### src/rtl/silver_mem_ctrl.sv
// Memory-side request controller: turns processor commands into single-outstanding
// valid/accept bus transactions or interrupt handshakes, with a timeout watchdog and boot latch.
module silver_mem_ctrl #(
  parameter int unsigned TIMEOUT_CYCLES = 1024
) (
  input  logic        clk,
  input  logic        rstn,
  input  logic [1:0]  command,
  input  logic [31:0] data_addr,
  input  logic [31:0] data_wdata,
  input  logic [3:0]  data_wstrb,
  output logic        ready,
  output logic [31:0] data_rdata,
  output logic [1:0]  error,
  output logic        interrupt_ack,
  output logic        mem_start_ready,
  output logic [31:0] mem_start,
  input  logic        boot_valid,
  input  logic [31:0] boot_addr,
  output logic        irq_req,
  input  logic        irq_done,
  output logic        m_valid,
  output logic        m_we,
  output logic [31:0] m_addr,
  output logic [31:0] m_wdata,
  output logic [3:0]  m_wstrb,
  input  logic        m_accept,
  input  logic        m_rvalid,
  input  logic [31:0] m_rdata,
  input  logic        m_resp,
  output logic [1:0]  dbg_state
);

  localparam int unsigned CW = $clog2(TIMEOUT_CYCLES + 1);
  localparam logic [CW-1:0] TO_LIMIT = CW'(TIMEOUT_CYCLES);

  localparam logic [1:0] CMD_NONE = 2'd0;
  localparam logic [1:0] CMD_RD   = 2'd1;
  localparam logic [1:0] CMD_WR   = 2'd2;
  localparam logic [1:0] CMD_IRQ  = 2'd3;

  localparam logic [1:0] ERR_OK    = 2'd0;
  localparam logic [1:0] ERR_BUS   = 2'd1;
  localparam logic [1:0] ERR_TO    = 2'd2;
  localparam logic [1:0] ERR_ALIGN = 2'd3;

  typedef enum logic [1:0] {
    S_IDLE = 2'd0,
    S_REQ  = 2'd1,
    S_RESP = 2'd2,
    S_IRQ  = 2'd3
  } state_e;

  state_e        state_q, state_d;
  logic          armed_q, armed_d;
  logic          mis_q, mis_d;
  logic [CW-1:0] cnt_q, cnt_d;
  logic [1:0]    error_q, error_d;
  logic [31:0]   rdata_q, rdata_d;
  logic          ack_q, ack_d;
  logic          irq_req_q, irq_req_d;
  logic          m_valid_q, m_valid_d;
  logic          m_we_q, m_we_d;
  logic [31:0]   m_addr_q, m_addr_d;
  logic [31:0]   m_wdata_q, m_wdata_d;
  logic [3:0]    m_wstrb_q, m_wstrb_d;
  logic [31:0]   mem_start_q, mem_start_d;
  logic          boot_done_q, boot_done_d;

  logic          accept;
  logic          misaligned;
  logic [CW-1:0] cnt_inc;
  logic          timeout_hit;

  // Handshake: m_valid rises on acceptance and stays up with m_* frozen until the
  // edge that samples m_accept; m_rvalid is honoured only while a transfer is open.
  assign accept      = (state_q == S_IDLE) && armed_q && (command != CMD_NONE);
  assign misaligned  = (data_addr[1:0] != 2'b00) &&
                       ((command == CMD_RD) || ((command == CMD_WR) && (data_wstrb == 4'hF)));
  assign cnt_inc     = cnt_q + CW'(1);
  assign timeout_hit = (cnt_inc == TO_LIMIT);

  always_comb begin
    state_d     = state_q;
    armed_d     = armed_q;
    mis_d       = mis_q;
    cnt_d       = cnt_q;
    error_d     = error_q;
    rdata_d     = rdata_q;
    ack_d       = 1'b0;
    irq_req_d   = irq_req_q;
    m_valid_d   = m_valid_q;
    m_we_d      = m_we_q;
    m_addr_d    = m_addr_q;
    m_wdata_d   = m_wdata_q;
    m_wstrb_d   = m_wstrb_q;
    mem_start_d = mem_start_q;
    boot_done_d = boot_done_q;

    // A held command cannot re-fire; an idle command cycle re-arms.
    if (command == CMD_NONE) begin
      armed_d = 1'b1;
    end

    unique case (state_q)
      S_IDLE: begin
        if (accept) begin
          armed_d = 1'b0;
          error_d = ERR_OK;
          cnt_d   = '0;
          if (command == CMD_IRQ) begin
            irq_req_d = 1'b1;
            state_d   = S_IRQ;
          end else if (misaligned) begin
            mis_d   = 1'b1;
            state_d = S_RESP;
          end else begin
            m_valid_d = 1'b1;
            m_we_d    = (command == CMD_WR);
            m_addr_d  = {data_addr[31:2], 2'b00};
            m_wdata_d = data_wdata;
            m_wstrb_d = (command == CMD_WR) ? data_wstrb : 4'h0;
            state_d   = S_REQ;
          end
        end
      end
      S_REQ: begin
        cnt_d = cnt_inc;
        if (m_accept && m_rvalid) begin
          m_valid_d = 1'b0;
          error_d   = m_resp ? ERR_BUS : ERR_OK;
          if (!m_we_q && !m_resp) begin
            rdata_d = m_rdata;
          end
          state_d = S_IDLE;
        end else if (timeout_hit) begin
          m_valid_d = 1'b0;
          error_d   = ERR_TO;
          state_d   = S_IDLE;
        end else if (m_accept) begin
          m_valid_d = 1'b0;
          state_d   = S_RESP;
        end
      end
      S_RESP: begin
        cnt_d = cnt_inc;
        if (mis_q) begin
          mis_d   = 1'b0;
          error_d = ERR_ALIGN;
          state_d = S_IDLE;
        end else if (m_rvalid) begin
          error_d = m_resp ? ERR_BUS : ERR_OK;
          if (!m_we_q && !m_resp) begin
            rdata_d = m_rdata;
          end
          state_d = S_IDLE;
        end else if (timeout_hit) begin
          error_d = ERR_TO;
          state_d = S_IDLE;
        end
      end
      S_IRQ: begin
        cnt_d = cnt_inc;
        if (irq_done) begin
          irq_req_d = 1'b0;
          ack_d     = 1'b1;
          error_d   = ERR_OK;
          state_d   = S_IDLE;
        end else if (timeout_hit) begin
          irq_req_d = 1'b0;
          error_d   = ERR_TO;
          state_d   = S_IDLE;
        end
      end
      default: state_d = S_IDLE;
    endcase

    // Only the first boot strobe after reset counts.
    if (boot_valid && !boot_done_q) begin
      mem_start_d = boot_addr;
      boot_done_d = 1'b1;
    end
  end

  always_ff @(posedge clk or negedge rstn) begin
    if (!rstn) begin
      state_q     <= S_IDLE;
      armed_q     <= 1'b1;
      mis_q       <= 1'b0;
      cnt_q       <= '0;
      error_q     <= ERR_OK;
      rdata_q     <= '0;
      ack_q       <= 1'b0;
      irq_req_q   <= 1'b0;
      m_valid_q   <= 1'b0;
      m_we_q      <= 1'b0;
      m_addr_q    <= '0;
      m_wdata_q   <= '0;
      m_wstrb_q   <= '0;
      mem_start_q <= '0;
      boot_done_q <= 1'b0;
    end else begin
      state_q     <= state_d;
      armed_q     <= armed_d;
      mis_q       <= mis_d;
      cnt_q       <= cnt_d;
      error_q     <= error_d;
      rdata_q     <= rdata_d;
      ack_q       <= ack_d;
      irq_req_q   <= irq_req_d;
      m_valid_q   <= m_valid_d;
      m_we_q      <= m_we_d;
      m_addr_q    <= m_addr_d;
      m_wdata_q   <= m_wdata_d;
      m_wstrb_q   <= m_wstrb_d;
      mem_start_q <= mem_start_d;
      boot_done_q <= boot_done_d;
    end
  end

  assign ready           = (state_q == S_IDLE);
  assign data_rdata      = rdata_q;
  assign error           = error_q;
  assign interrupt_ack   = ack_q;
  assign irq_req         = irq_req_q;
  assign m_valid         = m_valid_q;
  assign m_we            = m_we_q;
  assign m_addr          = m_addr_q;
  assign m_wdata         = m_wdata_q;
  assign m_wstrb         = m_wstrb_q;
  assign mem_start       = mem_start_q;
  assign mem_start_ready = boot_done_q;
  assign dbg_state       = state_q;

endmodule

### config.mk
export PLATFORM = ihp-sg13g2
export DESIGN_NAME = silver_mem_ctrl
export DESIGN_NICKNAME = d
export VERILOG_FILES = /design/src/rtl/silver_mem_ctrl.sv
export SDC_FILE = /design/constraint.sdc
export NUM_CORES = 1
export LEC_CHECK = 0
export BUFFER_PORTS_ARGS = -buffer_cell sg13g2_buf_2
export CORE_MARGIN = 25
export CORE_UTILIZATION = 49
export DETAILED_ROUTE_END_ITERATION = 16
export PLACE_DENSITY_LB_ADDON = 0.3
export SYNTH_ARGS = -nofsm -noshare
export SYNTH_HDL_FRONTEND = slang
export SYNTH_SLANG_ARGS = --single-unit
### constraint.sdc
create_clock -name clk -period 1.4 [get_ports clk]
set_input_delay 0.35 -clock clk [delete_from_list [all_inputs] [get_ports clk]]
set_output_delay 0.35 -clock clk [all_outputs]
set_load 0.01 [all_outputs]
### ihp-sg13g2_excerpts/config.mk
# From ihp-sg13g2/config.mk (excerpt)
# A value set with ?= is a default, which the design's own settings replace.
export DONT_USE_CELLS += \
sg13g2_lgcp_1 \
sg13g2_sighold \
sg13g2_slgcp_1 \
sg13g2_dfrbp_2
export IO_PLACER_V ?= Metal2
export IO_PLACER_H ?= Metal3
export CORE_MARGIN ?= 17.5
export PLACE_DENSITY ?= 0.65
export MIN_ROUTING_LAYER    ?= Metal2
export MAX_ROUTING_LAYER    ?= Metal5
### ihp-sg13g2_excerpts/tech.lef
# From ihp-sg13g2/lef/sg13g2_tech.lef (excerpt)
LAYER Metal2
  TYPE ROUTING ;
  DIRECTION VERTICAL ;
  PITCH 0.48 ;
  WIDTH 0.20 ;
END Metal2
LAYER Metal3
  TYPE ROUTING ;
  DIRECTION HORIZONTAL ;
  PITCH 0.42 ;
  WIDTH 0.20 ;
END Metal3
LAYER Metal4
  TYPE ROUTING ;
  DIRECTION VERTICAL ;
  PITCH 0.48 ;
  WIDTH 0.20 ;
END Metal4
LAYER Metal5
  TYPE ROUTING ;
  DIRECTION HORIZONTAL ;
  PITCH 0.42 ;
  WIDTH 0.20 ;
END Metal5
# From ihp-sg13g2/lef/sg13g2_stdcell.lef (excerpt)
SITE CoreSite
  CLASS CORE ;
  SIZE 0.48 BY 3.78 ;
END CoreSite
### ihp-sg13g2_excerpts/setRC.tcl
# From ihp-sg13g2/setRC.tcl (excerpt)
# kohm/um and pF/um, for estimates until the routed wires are extracted.
set_layer_rc -layer Metal2 -resistance 2.53519E-03 -capacitance 1.69121E-04
set_layer_rc -layer Metal3 -resistance 1.54329E-03 -capacitance 1.82832E-04
set_layer_rc -layer Metal4 -resistance 6.31424E-04 -capacitance 1.66454E-04
set_layer_rc -layer Metal5 -resistance 6.84051E-04 -capacitance 8.57431E-05
set_wire_rc -signal -resistance 2.07259E-03 -capacitance 1.73072E-04
set_wire_rc -clock -resistance 2.48603E-03 -capacitance 1.44812E-04
### ihp-sg13g2_excerpts/cells.lib
/* Parts of the Liberty data used for synthesis and timing (excerpt, values as in the source).
   Cells: for some kinds of gate, the type with the most total area after synthesis of the first
   run. It also covers part of the worst setup path after synthesis of the first run. Delay tables
   are given for some arcs of that path. Everything else is left out. */
/* ihp-sg13g2/lib/sg13g2_stdcell_typ_1p20V_25C.lib */
library (sg13g2_stdcell_typ_1p20V_25C) {
  delay_model : table_lookup;
  capacitive_load_unit (1,pf);
  leakage_power_unit : "1pW";
  time_unit : "1ns";
  voltage_unit : "1V";
  nom_temperature : 25;
  nom_voltage : 1.2;
  operating_conditions (sg13g2_stdcell_typ_1p20V_25C) {
    process : 1;
    temperature : 25;
    voltage : 1.2;
  }
  lu_table_template (TIMING_DELAY_7x7ds1) {
    variable_1 : input_net_transition;
    variable_2 : total_output_net_capacitance;
  }
  cell (sg13g2_buf_8) {
    area : 23.5872;
    cell_leakage_power : 692.69;
    pin (X) {
      direction : "output";
      function : "A";
      max_capacitance : 2.4;
      timing () {
        related_pin : "A";
        timing_sense : positive_unate;
        timing_type : combinational;
        cell_fall (TIMING_DELAY_7x7ds1) {
          index_1 ("0.0186, 0.0966, 0.174, 0.3294, 0.6408, 1.263, 2.5074");
          index_2 ("0.001, 0.1872, 0.312, 0.5184, 0.864, 1.44, 2.4");
          values ( \
            "0.0630408, 0.128584, 0.164302, 0.222447, 0.319423, 0.480942, 0.749679", \
            "0.100198, 0.166951, 0.202729, 0.260967, 0.357986, 0.519298, 0.787991", \
            "0.124937, 0.193854, 0.229647, 0.287936, 0.384826, 0.546217, 0.814808", \
            "0.160674, 0.234479, 0.270332, 0.328381, 0.425315, 0.58644, 0.855168", \
            "0.209615, 0.292884, 0.329405, 0.386781, 0.483137, 0.643491, 0.912004", \
            "0.270826, 0.368124, 0.405768, 0.465241, 0.5607, 0.720198, 0.98756", \
            "0.347584, 0.465706, 0.509064, 0.569767, 0.666411, 0.82741, 1.09411" \
          );
        }
      }
    }
    pin (A) {
      direction : "input";
      capacitance : 0.00856578;
    }
  }
  cell (sg13g2_dfrbpq_1) {
    area : 48.9888;
    cell_leakage_power : 510.516;
    pin (Q) {
      direction : "output";
      function : "IQ";
      max_capacitance : 0.3;
    }
    pin (CLK) {
      direction : "input";
      capacitance : 0.00276968;
    }
    pin (D) {
      direction : "input";
      capacitance : 0.00141962;
    }
    pin (RESET_B) {
      direction : "input";
      capacitance : 0.00508666;
    }
    ff (IQ,IQN) {
      clear : "RESET_B'";
      clocked_on : "CLK";
      next_state : "D";
    }
  }
  cell (sg13g2_mux2_1) {
    area : 18.144;
    cell_leakage_power : 246.339;
    pin (X) {
      direction : "output";
      function : "(!S*A0)+(S*A1)";
      max_capacitance : 0.3;
    }
    pin (A0) {
      direction : "input";
      capacitance : 0.00278055;
    }
    pin (A1) {
      direction : "input";
      capacitance : 0.00288461;
    }
    pin (S) {
      direction : "input";
      capacitance : 0.00505031;
    }
  }
  cell (sg13g2_nand2_1) {
    area : 7.2576;
    cell_leakage_power : 81.2456;
    pin (Y) {
      direction : "output";
      function : "!(A*B)";
      max_capacitance : 0.3;
    }
    pin (A) {
      direction : "input";
      capacitance : 0.00288593;
    }
    pin (B) {
      direction : "input";
      capacitance : 0.00297812;
    }
  }
  cell (sg13g2_o21ai_1) {
    area : 9.072;
    cell_leakage_power : 126.64;
    pin (Y) {
      direction : "output";
      function : "!((A1+A2)*B1)";
      max_capacitance : 0.3;
    }
    pin (A1) {
      direction : "input";
      capacitance : 0.00337155;
    }
    pin (A2) {
      direction : "input";
      capacitance : 0.0033406;
    }
    pin (B1) {
      direction : "input";
      capacitance : 0.00320963;
    }
  }
  cell (sg13g2_or2_2) {
    area : 10.8864;
    pin (X) {
      direction : "output";
      function : "(A+B)";
      max_capacitance : 0.6;
      timing () {
        related_pin : "A";
        timing_sense : positive_unate;
        timing_type : combinational;
        cell_fall (TIMING_DELAY_7x7ds1) {
          index_1 ("0.0186, 0.0966, 0.174, 0.3294, 0.6408, 1.263, 2.5074");
          index_2 ("0.001, 0.0468, 0.078, 0.1296, 0.216, 0.36, 0.6");
          values ( \
            "0.120569, 0.199018, 0.236608, 0.295678, 0.392412, 0.552065, 0.817967", \
            "0.151225, 0.230196, 0.268125, 0.327146, 0.423749, 0.583564, 0.849459", \
            "0.174911, 0.254961, 0.293035, 0.352274, 0.448916, 0.608921, 0.875103", \
            "0.212216, 0.295897, 0.334406, 0.393909, 0.490658, 0.650561, 0.916336", \
            "0.266902, 0.357146, 0.396738, 0.457039, 0.553795, 0.713829, 0.97956", \
            "0.340435, 0.4432, 0.485506, 0.547161, 0.643461, 0.802925, 1.06844", \
            "0.437949, 0.558947, 0.605648, 0.670843, 0.770231, 0.931074, 1.19526" \
          );
        }
      }
    }
    pin (A) {
      direction : "input";
      capacitance : 0.00245609;
    }
    pin (B) {
      direction : "input";
      capacitance : 0.00228363;
    }
  }
}
== Use of the excerpt's cells after synthesis of the first run ==
{| class="wikitable"
|+ Cells by type
! cell type !! count !! area of all instances (um^2)
|-
| dfrbpq_1 || 152 || 7446.3
|-
| mux2_1 || 129 || 2340.6
|-
| buf_8 || 10 || 235.9
|-
| o21ai_1 || 19 || 172.4
|-
| nand2_1 || 19 || 137.9
|-
| or2_2 || 1 || 10.9
|-
| types not in the excerpt (27) || 92 || 885.4
|-
| all cells || 422 || 11229.3
|}

== Worst setup path after synthesis of the first run, arc by arc ==
No wires, ideal clock.

* Path type: register to register
* Clock arrival at the launching flip-flop: 0.0000 ns

{| class="wikitable"
|+ Arc by arc
! cell type !! arc !! edge in and out !! slew at the input (ns) !! load capacitance (pF) !! arc delay (ns)
|-
| dfrbpq_1 || CLK -> Q || rise -> fall || 0.0000 || 0.0184 || 0.1879
|-
| buf_8 || A -> X || fall -> fall || 0.0644 || 0.0193 || 0.0914
|-
| or2_2 || A -> X || fall -> fall || 0.0244 || 0.0084 || 0.1356
|-
| buf_8 || A -> X || fall -> fall || 0.0412 || 0.0504 || 0.0913
|-
| nor3_2 || C -> Y || fall -> rise || 0.0349 || 0.0089 || 0.0873
|-
| nand3_1 || A -> Y || rise -> fall || 0.0938 || 0.0036 || 0.0852
|-
| buf_4 || A -> X || fall -> fall || 0.0666 || 0.0640 || 0.1296
|-
| buf_8 || A -> X || fall -> fall || 0.0630 || 0.0500 || 0.1016
|-
| mux2_1 || S -> X || fall -> rise || 0.0354 || 0.0014 || 0.1240
|}

* Arrival: 1.0339 ns
* Required time: 1.2816 ns
* Setup slack: 0.2478 ns

==> metrics.log, run 1 <==
INFO  metric numCtsBuffers = 49
INFO  metric grt_pass1_vias = 5000
INFO  metric detail_route.drc_violations = 0
INFO  metric wire_length_of_the_first_global_routing_pass = 39.9 mm
INFO  metric synth.ff_latch_count = 152
INFO  metric dp_hpwl = 23.3 mm
INFO  metric setup.reg_to_reg.worst_slack = 70 ps
INFO  metric die_x = 201 um
INFO  metric synth_mux_area_frac = 0.210
INFO  metric violations_in_the_final_reports = max-fanout violations
INFO  metric finalWorstPathRequiredPeriod = 1330 ps
INFO  metric timing.fmax = 0.752 GHz
INFO  metric netlist_top_cells_count = 152 x dfrbpq_1, 129 x mux2_1, 19 x nand2_1, 19 x o21ai_1, 16 x nor2_1
INFO  metric synth-compound-area-share = 0.0318
INFO  metric fin_util = 0.707
INFO  metric grt_antenna_before_repair = 0
INFO  metric boundaryPins = 283
INFO  metric critPathArrivalTime = 1580 ps
INFO  metric worst_path_fanout_max = 8
INFO  metric startpoint_type = register
INFO  metric hold_path_class = primary input to register
INFO  metric overall_track_demand_over_capacity_in_global_routing = 0.0906
INFO  metric postSynthCellCount = 422
INFO  metric num_tap_cells = 0
INFO  metric synth_largest_type_area_fraction = 0.663
INFO  metric io_buffers = 280
INFO  metric powerDensity = 1100 nW/um^2
INFO  metric design.core.area = 22200 sq um
INFO  metric detailedRoute.firstIterationViolations = 212
INFO  metric initial_utilization = 0.505
INFO  metric rows = 39
INFO  metric gr-total-overflow = 0
INFO  metric filler_cell_count = 937
INFO  metric drv_fanout = 1
INFO  metric slew_violations = 0
INFO  metric multi_input_comb_area = 3370 sq um
INFO  metric clkSinkCount = 152
INFO  metric synth.distinct_cells = 33
INFO  metric tightest_pin_transition = 261 ps
INFO  metric yosys.cell_count.top_type = dfrbpq_1
INFO  metric avgRoutedWirePerCell = 35.7 um
INFO  metric critical_path_class = register to register
INFO  metric grt_setup_unrepaired = no
INFO  metric clock-skew-final = 11.6 ps
INFO  metric maxSlewHeadroom = 0.896
INFO  metric drive_above_1_share = 0.465
INFO  metric reg2reg_depth = 6
INFO  metric timing.critical_path.to = m_wdata[5]
INFO  metric total_leakage_power = 0.557 uW
INFO  metric cts_root_buffer = buf_8
INFO  metric netlist_area = 11200 sq um
INFO  metric grt_start_max_net_pins = 17
INFO  metric floorplan.die_area = 40600 sq um
INFO  metric clkLatencyLatePin = 370 ps
INFO  metric synth-xor-area-share = 0
INFO  metric ys.flop_type = dfrbpq_1
INFO  metric min_delay_path_depth = 2
INFO  metric run_status = finished, violations left
INFO  metric yosysTopAreaCell = dfrbpq_1
INFO  metric setup.worst_path.start = dbg_state[0]
INFO  metric crit_path_end_kind = register
INFO  metric synth_area_leaders = dfrbpq_1 66%, mux2_1 21%, buf_8 2.1%
INFO  metric htreeDepth = 5
INFO  metric fin_crit_sh = 0.950
INFO  metric gp_routability_congestion = 0.579
INFO  metric postCtsSetupRepairBufs = 0
INFO  metric yosys_warnings = 1
INFO  metric r2r_start = dbg_state[0]
INFO  metric synth.avg_cell_area = 26.6 sq um
INFO  metric synth-seq-area-share = 0.663
INFO  metric cts_tree = done
INFO  metric diodes = 0
INFO  metric seq_area = 7450 sq um
INFO  metric cts.path.max_buffers = 3
INFO  metric die_h = 201 um
INFO  metric synth_comb_area_leader = multiplexers
INFO  metric dr_total_vias = 4503
INFO  metric rr_endpoint = m_wdata[5]
INFO  metric nets = 930
INFO  metric hold_slack = 167 ps
INFO  metric yosys.area_share.simple = 0.0577
INFO  metric cp.required = 1650 ps
INFO  metric finalHoldViolations = 0
INFO  metric detail_route.vias_per_cell = 5.66
INFO  metric total_of_max_cap_violations = 0
INFO  metric flow.area_growth_from_synthesis = 39.9%
INFO  metric drtAntennaViolNets = 0
INFO  metric postRouteWirelength = 28.4 mm
INFO  metric vdd_drop_max = 12.3 mV
INFO  metric clk_pin_slew = 30 ps
INFO  metric setup_viol_count_final = 0
INFO  metric finalSetupTns = 0 ps
INFO  metric firstDrtPassIters = 4
critical path: stages (launching register included):
cell	delay, ps
dfrbpq_1	230
or2_2	230
nor3_2	130
nand3_1	130
buf_8	130
buf_1	190
mux2_1	190
area by class of cell:
type                    instances  share of cell area
tie cells                       2            0.000924
clock inverters                 8             0.00277
multi-input cells             239               0.214
repair buffers                337               0.209
flip-flops and latches        152               0.474
inverters                       8             0.00358
clock buffers                  49              0.0958
repair_timing:
item                       4_1_cts  5_1_grt
resized for setup                0        1
hold buffers                     0        0
setup endpoints to repair        0        2
state kept, by name, indices dropped and copies added, names as in the netlist, 2 cells and up:
| name | cells |
|---|---|
| m_addr | 30 |
| mem_start | 32 |
| error | 2 |
| m_wstrb | 4 |
| m_wdata | 32 |
| data_rdata | 32 |
| cnt_q | 11 |
| dbg_state | 2 |
how the worst min path moves through the flow:
stage | startpoint | to
finish | boot_valid | mem_start_ready
global route | data_addr[8] | m_addr[8]
CTS | boot_valid | mem_start_ready
detailed placement | m_wstrb[1] | m_wstrb[1]
global placement | m_wstrb[2] | m_wstrb[2]
floorplan | cnt_q[10] | cnt_q[10]
routing by layer:
layer	wire length, um	GRT usage	up-vias
Metal3	11700	0.135	51
Metal4	222	0	0
Metal2	16500	0.240	2100
Metal1	-	-	2352
Metal5	0	0	-
power by group:
part           total (uW)  internal (uW)  switching (uW)
clock                4880           3400            1480
sequential           8740           8120             613
combinational        3600           1960            1640
cells in the final DEF (no fill, tap or decap):
| cell type | count |
|---|---|
| buf_4 | 4 |
| nand4_1 | 4 |
| and3_1 | 1 |
| nor4_1 | 1 |
| nor3_1 | 2 |
| nand2b_1 | 4 |
| inv_1 | 15 |
| buf_1 | 23 |
| nor3_2 | 1 |
| nor2_1 | 16 |
| dfrbpq_1 | 152 |
| or2_2 | 1 |
| and2_1 | 2 |
| mux2_1 | 129 |
| nor2b_1 | 4 |
| mux2_2 | 1 |
| a22oi_1 | 1 |
| or3_1 | 1 |
| nand3_1 | 11 |
| a21o_1 | 2 |
| tielo | 2 |
| or4_2 | 1 |
| o21ai_1 | 19 |
| a221oi_1 | 3 |
| buf_16 | 17 |
| a21oi_2 | 1 |
| buf_2 | 295 |
| buf_8 | 47 |
| nor4_2 | 1 |
| or2_1 | 3 |
| inv_8 | 1 |
| a21oi_1 | 10 |
| nand2_1 | 19 |
| nand3b_1 | 1 |
logic make-up after synthesis:
| family | count (synthesis) |
|---|---|
| AO/OA/AOI/OAI | 36 |
| buffers and inverters | 30 |
| flip-flops | 152 |
| multiplexers | 130 |
| other | 1 |
| AND/OR/NAND/NOR | 73 |
per-stage QoR:
stage	power (uW)	setup slack, ps	instance area (sq um)	instances
floorplan	10400	248	11200	423
global placement	12300	17.5	14200	738
detailed placement	12400	-53.7	14200	738
CTS	17300	65.4	15700	795
global route	17900	0.592	15700	795
finish	17200	69.4	15700	795
No activity file was read; power rests on OpenSTA's default activity.
==> inputs of run 2 (changes only) <==
==> constraint.sdc (replaced) <==
create_clock -name clk -period 1.38 [get_ports clk]
set_input_delay 0.345 -clock clk [delete_from_list [all_inputs] [get_ports clk]]
set_output_delay 0.345 -clock clk [all_outputs]
set_load 0.01 [all_outputs]
==> run 2 against run 1 <==
The flow still finishes with violations (max-fanout violations). Non-clock buffer count up 6. Core utilization down 0.065 points. Critical path depth is 3 lower. Hold slack got worse by 3.9 ps. Register-to-register slack improved by 20 ps. Combinational power grew 2%. Worst setup slack got worse by 17 ps. Via count up 3.4%. Clock skew shrank 1.6 ps. Power is 1.6% higher. Count of clock-buffer cells in the layout unchanged. Critical endpoint is now ready. Highest routed layer is now Metal5.
==> metrics.log, run 2 (same netlist as run 1, synthesis figures left out) <==
INFO  metric wire_length_of_the_first_global_routing_pass = 39.9 mm
INFO  metric slew_violations = 0
INFO  metric drtAntennaViolNets = 0
INFO  metric io_buffers = 280
INFO  metric detail_route.drc_violations = 0
INFO  metric clk_pin_slew = 30 ps
INFO  metric drive_above_1_share = 0.466
INFO  metric design.core.area = 22200 sq um
INFO  metric grt_start_max_net_pins = 17
INFO  metric critical_path.cell_chain = or2_2, inv_8, buf_2
INFO  metric diodes = 0
INFO  metric htreeDepth = 5
INFO  metric metal3RoutedLength = 11.7 mm
INFO  metric max_incr_delay_on_cp = 240 ps
INFO  metric gr-total-overflow = 0
INFO  metric boundaryPins = 283
INFO  metric firstDrtPassIters = 4
INFO  metric gp_routability_congestion = 0.578
INFO  metric post-place-cells = 744
INFO  metric finalHoldViolations = 0
INFO  metric clkSinkCount = 152
INFO  metric p_comb_frac = 0.209
INFO  metric fin_crit_sh = 0.962
INFO  metric run_status = finished, violations left
INFO  metric clock-skew-final = 9.93 ps
INFO  metric numCtsBuffers = 49
INFO  metric initial_utilization = 0.505
INFO  metric setup_viol_count_final = 0
INFO  metric timing.fmax = 0.753 GHz
INFO  metric powerDensity = 1110 nW/um^2
INFO  metric tightest_pin_transition = 271 ps
INFO  metric total_of_max_cap_violations = 0
INFO  metric die_h = 201 um
INFO  metric die_x = 201 um
INFO  metric cell_internal_pwr = 13700 uW
INFO  metric finish.cell_count_without_fillers = 801
INFO  metric flow.area_growth_from_synthesis = 39.7%
INFO  metric cp.required = 1030 ps
INFO  metric finalSetupTns = 0 ps
INFO  metric crit_path_end_kind = output port
INFO  metric total_leakage_power = 0.563 uW
INFO  metric sequentialPowerShare = 0.507
INFO  metric totalPowerFinal = 17500 uW
INFO  metric length_of_routed_wiring_on_metal2 = 16.2 mm
INFO  metric cts_repair_resize_count = 0
INFO  metric grt_antenna_before_repair = 0
INFO  metric critPathArrivalTime = 980 ps
INFO  metric setup.reg_to_reg.worst_slack = 90 ps
INFO  metric final_common_cell = buf_2
INFO  metric worst_path_fanout_max = 8
INFO  metric dr_total_vias = 4655
INFO  metric detailedRoute.firstIterationViolations = 252
INFO  metric slowest_stage_cell_cp = dfrbpq_1
INFO  metric floorplan.die_area = 40600 sq um
INFO  metric cts_root_buffer = buf_8
INFO  metric power_frac_clock = 0.284
INFO  metric overall_track_demand_over_capacity_in_global_routing = 0.0908
INFO  metric rows = 39
INFO  metric nets = 936
INFO  metric grt_pass1_vias = 4937
INFO  metric hold_slack = 163 ps
INFO  metric avgRoutedWirePerCell = 35.5 um
INFO  metric maxSlewHeadroom = 0.892
INFO  metric fin_util = 0.706
INFO  metric sw_frac_of_total = 0.217
INFO  metric finalWorstPathRequiredPeriod = 1330 ps
INFO  metric clkLatencyLatePin = 370 ps
INFO  metric metal4_wire_len = 425 um
INFO  metric drv_fanout = 1
INFO  metric violations_in_the_final_reports = max-fanout violations
INFO  metric grt_setup_unrepaired = no
INFO  metric final_cell_mix = 302 x buf_2, 152 x dfrbpq_1, 129 x mux2_1
INFO  metric vdd_drop_max = 12.7 mV
INFO  metric postRouteWirelength = 28.4 mm
INFO  metric hold_path_class = primary input to register
INFO  metric cts_tree = done
INFO  metric p_switching = 3790 uW
INFO  metric startpoint_type = register
INFO  metric filler_cell_count = 893
INFO  metric postCtsSetupRepairBufs = 0
INFO  metric detail_route.vias_per_cell = 5.81
INFO  metric num_tap_cells = 0
INFO  metric cts.path.max_buffers = 3
INFO  metric critical_path_class = register to output port
INFO  metric dp_hpwl = 23.2 mm
INFO  metric post_cts_hold_buffer_count = 0
run 2: changes by cell type in the layout (fill, tap and decap cells not counted):
cell and change:
inv_2 +1, buf_8 -4, buf_2 +7, inv_1 -1, buf_4 -1, buf_1 +4
run 2: cell type report:
class                      instances  area [sq um]  share of cell area
clock buffer                      49          1500              0.0958
clock inverter                     8          43.5             0.00277
inverter                           8          58.1             0.00370
multi-input combinational        239          3370               0.214
sequential                       152          7450               0.475
tie                                2          14.5            0.000925
timing repair buffer             343          3260               0.208
run 2: per-stage QoR:
step / area [sq um] / setup slack (ps)
floorplan: 11200 / 228
global placement: 14100 / 27.7
detailed placement: 14100 / 7.12
CTS: 15700 / 49.0
global route: 15700 / 1.90
finish: 15700 / 52.5
run 2: worst max-delay path: cells and delay by family (launching register included):
kind          cells  cell delay [ps]
flops             1              240
simple gates      1              240
buf+inv           2              130
run 2: power by group through the flow:
stage / combinational [uW] / sequential, uW / clock (uW)
after global placement: 3610 / 8860 / 0
after global routing: 3930 / 9000 / 5200
after floorplan: 1520 / 9070 / 0
after CTS: 3720 / 8880 / 5000
final: 3660 / 8860 / 4970
after detailed placement: 3700 / 8900 / 0
run 2: path summary, 6_finish.rpt:
check	start	to	cells past startpoint
max	dbg_state[0]	ready	3
min	data_addr[13]	m_addr[13]	2
max reg2reg	dbg_state[0]	m_wdata[12]	7
min reg2reg	m_wstrb[0]	m_wstrb[0]	2
max in group asynchronous	rstn	data_rdata[5]	4
min in group asynchronous	rstn	m_addr[6]	1
run 2: metal layers:
layer   global-route usage  share of wire  vias to the layer above
Metal5             0.00131         0.0044                        -
Metal4            0.000774          0.015                        4
Metal3               0.133           0.41                       92
Metal2               0.241           0.57                     2186
Metal1                   -              -                     2373
==> inputs of run 3 (changes only) <==
--- a/config.mk
+++ b/config.mk
@@ -6,8 +6,10 @@
 export NUM_CORES = 1
 export LEC_CHECK = 0
 export BUFFER_PORTS_ARGS = -buffer_cell sg13g2_buf_2
+export CELL_PAD_IN_SITES_DETAIL_PLACEMENT = 0
+export CELL_PAD_IN_SITES_GLOBAL_PLACEMENT = 1
 export CORE_MARGIN = 25
-export CORE_UTILIZATION = 49
+export CORE_UTILIZATION = 40
 export DETAILED_ROUTE_END_ITERATION = 16
 export PLACE_DENSITY_LB_ADDON = 0.3
 export SYNTH_ARGS = -nofsm -noshare
==> run 3 against run 2 <==
The run still ends with max-fanout violations unresolved. Wire length barely moved. Clock skew fell by 2.3 ps. Power rose by 0.17%. Largest power group unchanged.
==> metrics.log, run 3 (same netlist as run 1, synthesis figures left out) <==
INFO  metric total_leakage_power = 0.851 uW
INFO  metric fin_util = 0.581
INFO  metric diodes = 0
INFO  metric tightest_pin_transition = 258 ps
INFO  metric post_route_cell_area = 15800 sq um
INFO  metric drv_fanout = 1
INFO  metric cts.path.max_buffers = 3
INFO  metric critical_path_class = register to output port
INFO  metric grt_use_metal4 = 0
INFO  metric design.core.area = 27200 sq um
INFO  metric fin_crit_sh = 0.912
INFO  metric postRouteWirelength = 28.4 mm
INFO  metric flow.area_growth_from_synthesis = 40.5%
INFO  metric drtAntennaViolNets = 0
INFO  metric finalHoldViolations = 0
INFO  metric post_cts_hold_buffer_count = 0
INFO  metric clkSinkCount = 152
INFO  metric floorplan.die_area = 47300 sq um
INFO  metric drive_above_1_share = 0.455
INFO  metric powerDensity = 1110 nW/um^2
INFO  metric vdd_drop_max = 8.97 mV
INFO  metric htreeDepth = 5
INFO  metric startpoint_type = register
INFO  metric numCtsBuffers = 49
INFO  metric totalPowerFinal = 17500 uW
INFO  metric timing.fmax = 0.795 GHz
INFO  metric worst_path_fanout_max = 8
INFO  metric clk_pin_slew = 20 ps
INFO  metric grt_use_metal2 = 0.184
INFO  metric grt_setup_unrepaired = no
INFO  metric initial_utilization = 0.414
INFO  metric maxSlewHeadroom = 0.897
INFO  metric avgRoutedWirePerCell = 34.9 um
INFO  metric die_x = 218 um
INFO  metric grtUsagemetal3 = 0.135
INFO  metric hold_slack = 157 ps
INFO  metric rows = 43
INFO  metric slew_violations = 0
INFO  metric dp_hpwl = 23.4 mm
INFO  metric firstDrtPassIters = 4
INFO  metric nets = 949
INFO  metric num_tap_cells = 0
INFO  metric filler_cell_count = 1367
INFO  metric gp_routability_congestion = 0.617
INFO  metric grt_pass1_vias = 5105
INFO  metric final_cell_mix = 295 x buf_2, 151 x dfrbpq_1, 129 x mux2_1
INFO  metric boundaryPins = 283
INFO  metric grt_antenna_before_repair = 0
INFO  metric wire_length_of_the_first_global_routing_pass = 41.0 mm
INFO  metric run_status = finished, violations left
INFO  metric gr-total-overflow = 0
INFO  metric clock-skew-final = 7.63 ps
INFO  metric cts_tree = done
INFO  metric dr_total_vias = 4605
INFO  metric finalWorstPathRequiredPeriod = 1260 ps
INFO  metric setup_viol_count_final = 0
INFO  metric final_common_cell = buf_2
INFO  metric dpl_cell_area = 14200 sq um
INFO  metric crit_path_end_kind = output port
INFO  metric clkLatencyLatePin = 370 ps
INFO  metric critPathArrivalTime = 910 ps
INFO  metric hold_path_class = primary input to register
INFO  metric grt_start_max_net_pins = 17
INFO  metric cts_root_buffer = buf_8
INFO  metric io_buffers = 280
INFO  metric detail_route.vias_per_cell = 5.66
INFO  metric die_h = 218 um
INFO  metric total_of_max_cap_violations = 0
INFO  metric overall_track_demand_over_capacity_in_global_routing = 0.0786
INFO  metric cp.required = 1030 ps
INFO  metric gr-max-usage-layer = Metal2
INFO  metric detail_route.drc_violations = 0
INFO  metric detailedRoute.firstIterationViolations = 147
INFO  metric violations_in_the_final_reports = max-fanout violations
-- run 3: cell count changes in the layout (fill, tap and decap cells not counted), sizes merged --
cell	delta
buf	+13
-- run 3: power by group --
group          switching [uW]  internal [uW]
registers                 603           8240
clock network            1490           3450
logic                    1690           2030
total                    3780          13700
-- run 3: metal layers --
layer	wire length, um	vias to the layer above
Metal5	27	-
Metal4	232	4
Metal3	13500	41
Metal2	14700	2170
Metal1	-	2390
-- run 3: worst max-delay path, stage by stage (launching register included) --
cell and delay, ps:
dfrbpq_2 220, or2_2 200, inv_8 50, buf_2 80
-- run 3: what timing repair did --
action / 4_1_cts / 5_1_grt
gates resized for setup: 0 / 2
setup buffers: 1 / 5
pin swaps: 1 / 3
endpoints found under the setup margin: 1 / 67
-- run 3: area by class of cell --
type | count | area (sq um) | share of cell area
timing repair buffer | 356 | 3340 | 0.212
clock buffer | 49 | 1500 | 0.0954
inverter | 8 | 56.2 | 0.00357
tie | 2 | 14.5 | 0.000920
clock inverter | 8 | 43.5 | 0.00276
sequential | 152 | 7450 | 0.472
multi-input combinational | 239 | 3370 | 0.213
-- run 3: worst paths after layout --
kind | startpoint | to | slack, ps | cells past startpoint
min | boot_valid | mem_start_ready | 160 | 2
max | dbg_state[0] | ready | 120 | 3
max in group asynchronous | rstn | m_addr[8] | 640 | 3
min in group asynchronous | rstn | mem_start[8] | 360 | 2
max reg2reg | dbg_state[0] | m_wdata[17] | 140 | 7
min reg2reg | m_wstrb[3] | m_wstrb[3] | 290 | 2
-- run 3: through the flow --
| stage | cells | TNS (ps) | setup WS (ps) |
|---|---|---|---|
| 5_1_grt | 814 | 0 | 44.5 |
| 6_report | 814 | 0 | 122 |
| 2_1_floorplan | 423 | 0 | 228 |
| 4_1_cts | 811 | 0 | 2.32 |
| 3_5_place_dp | 753 | -1450 | -76.1 |
| 3_3_place_gp | 753 | -0.874 | -0.305 |
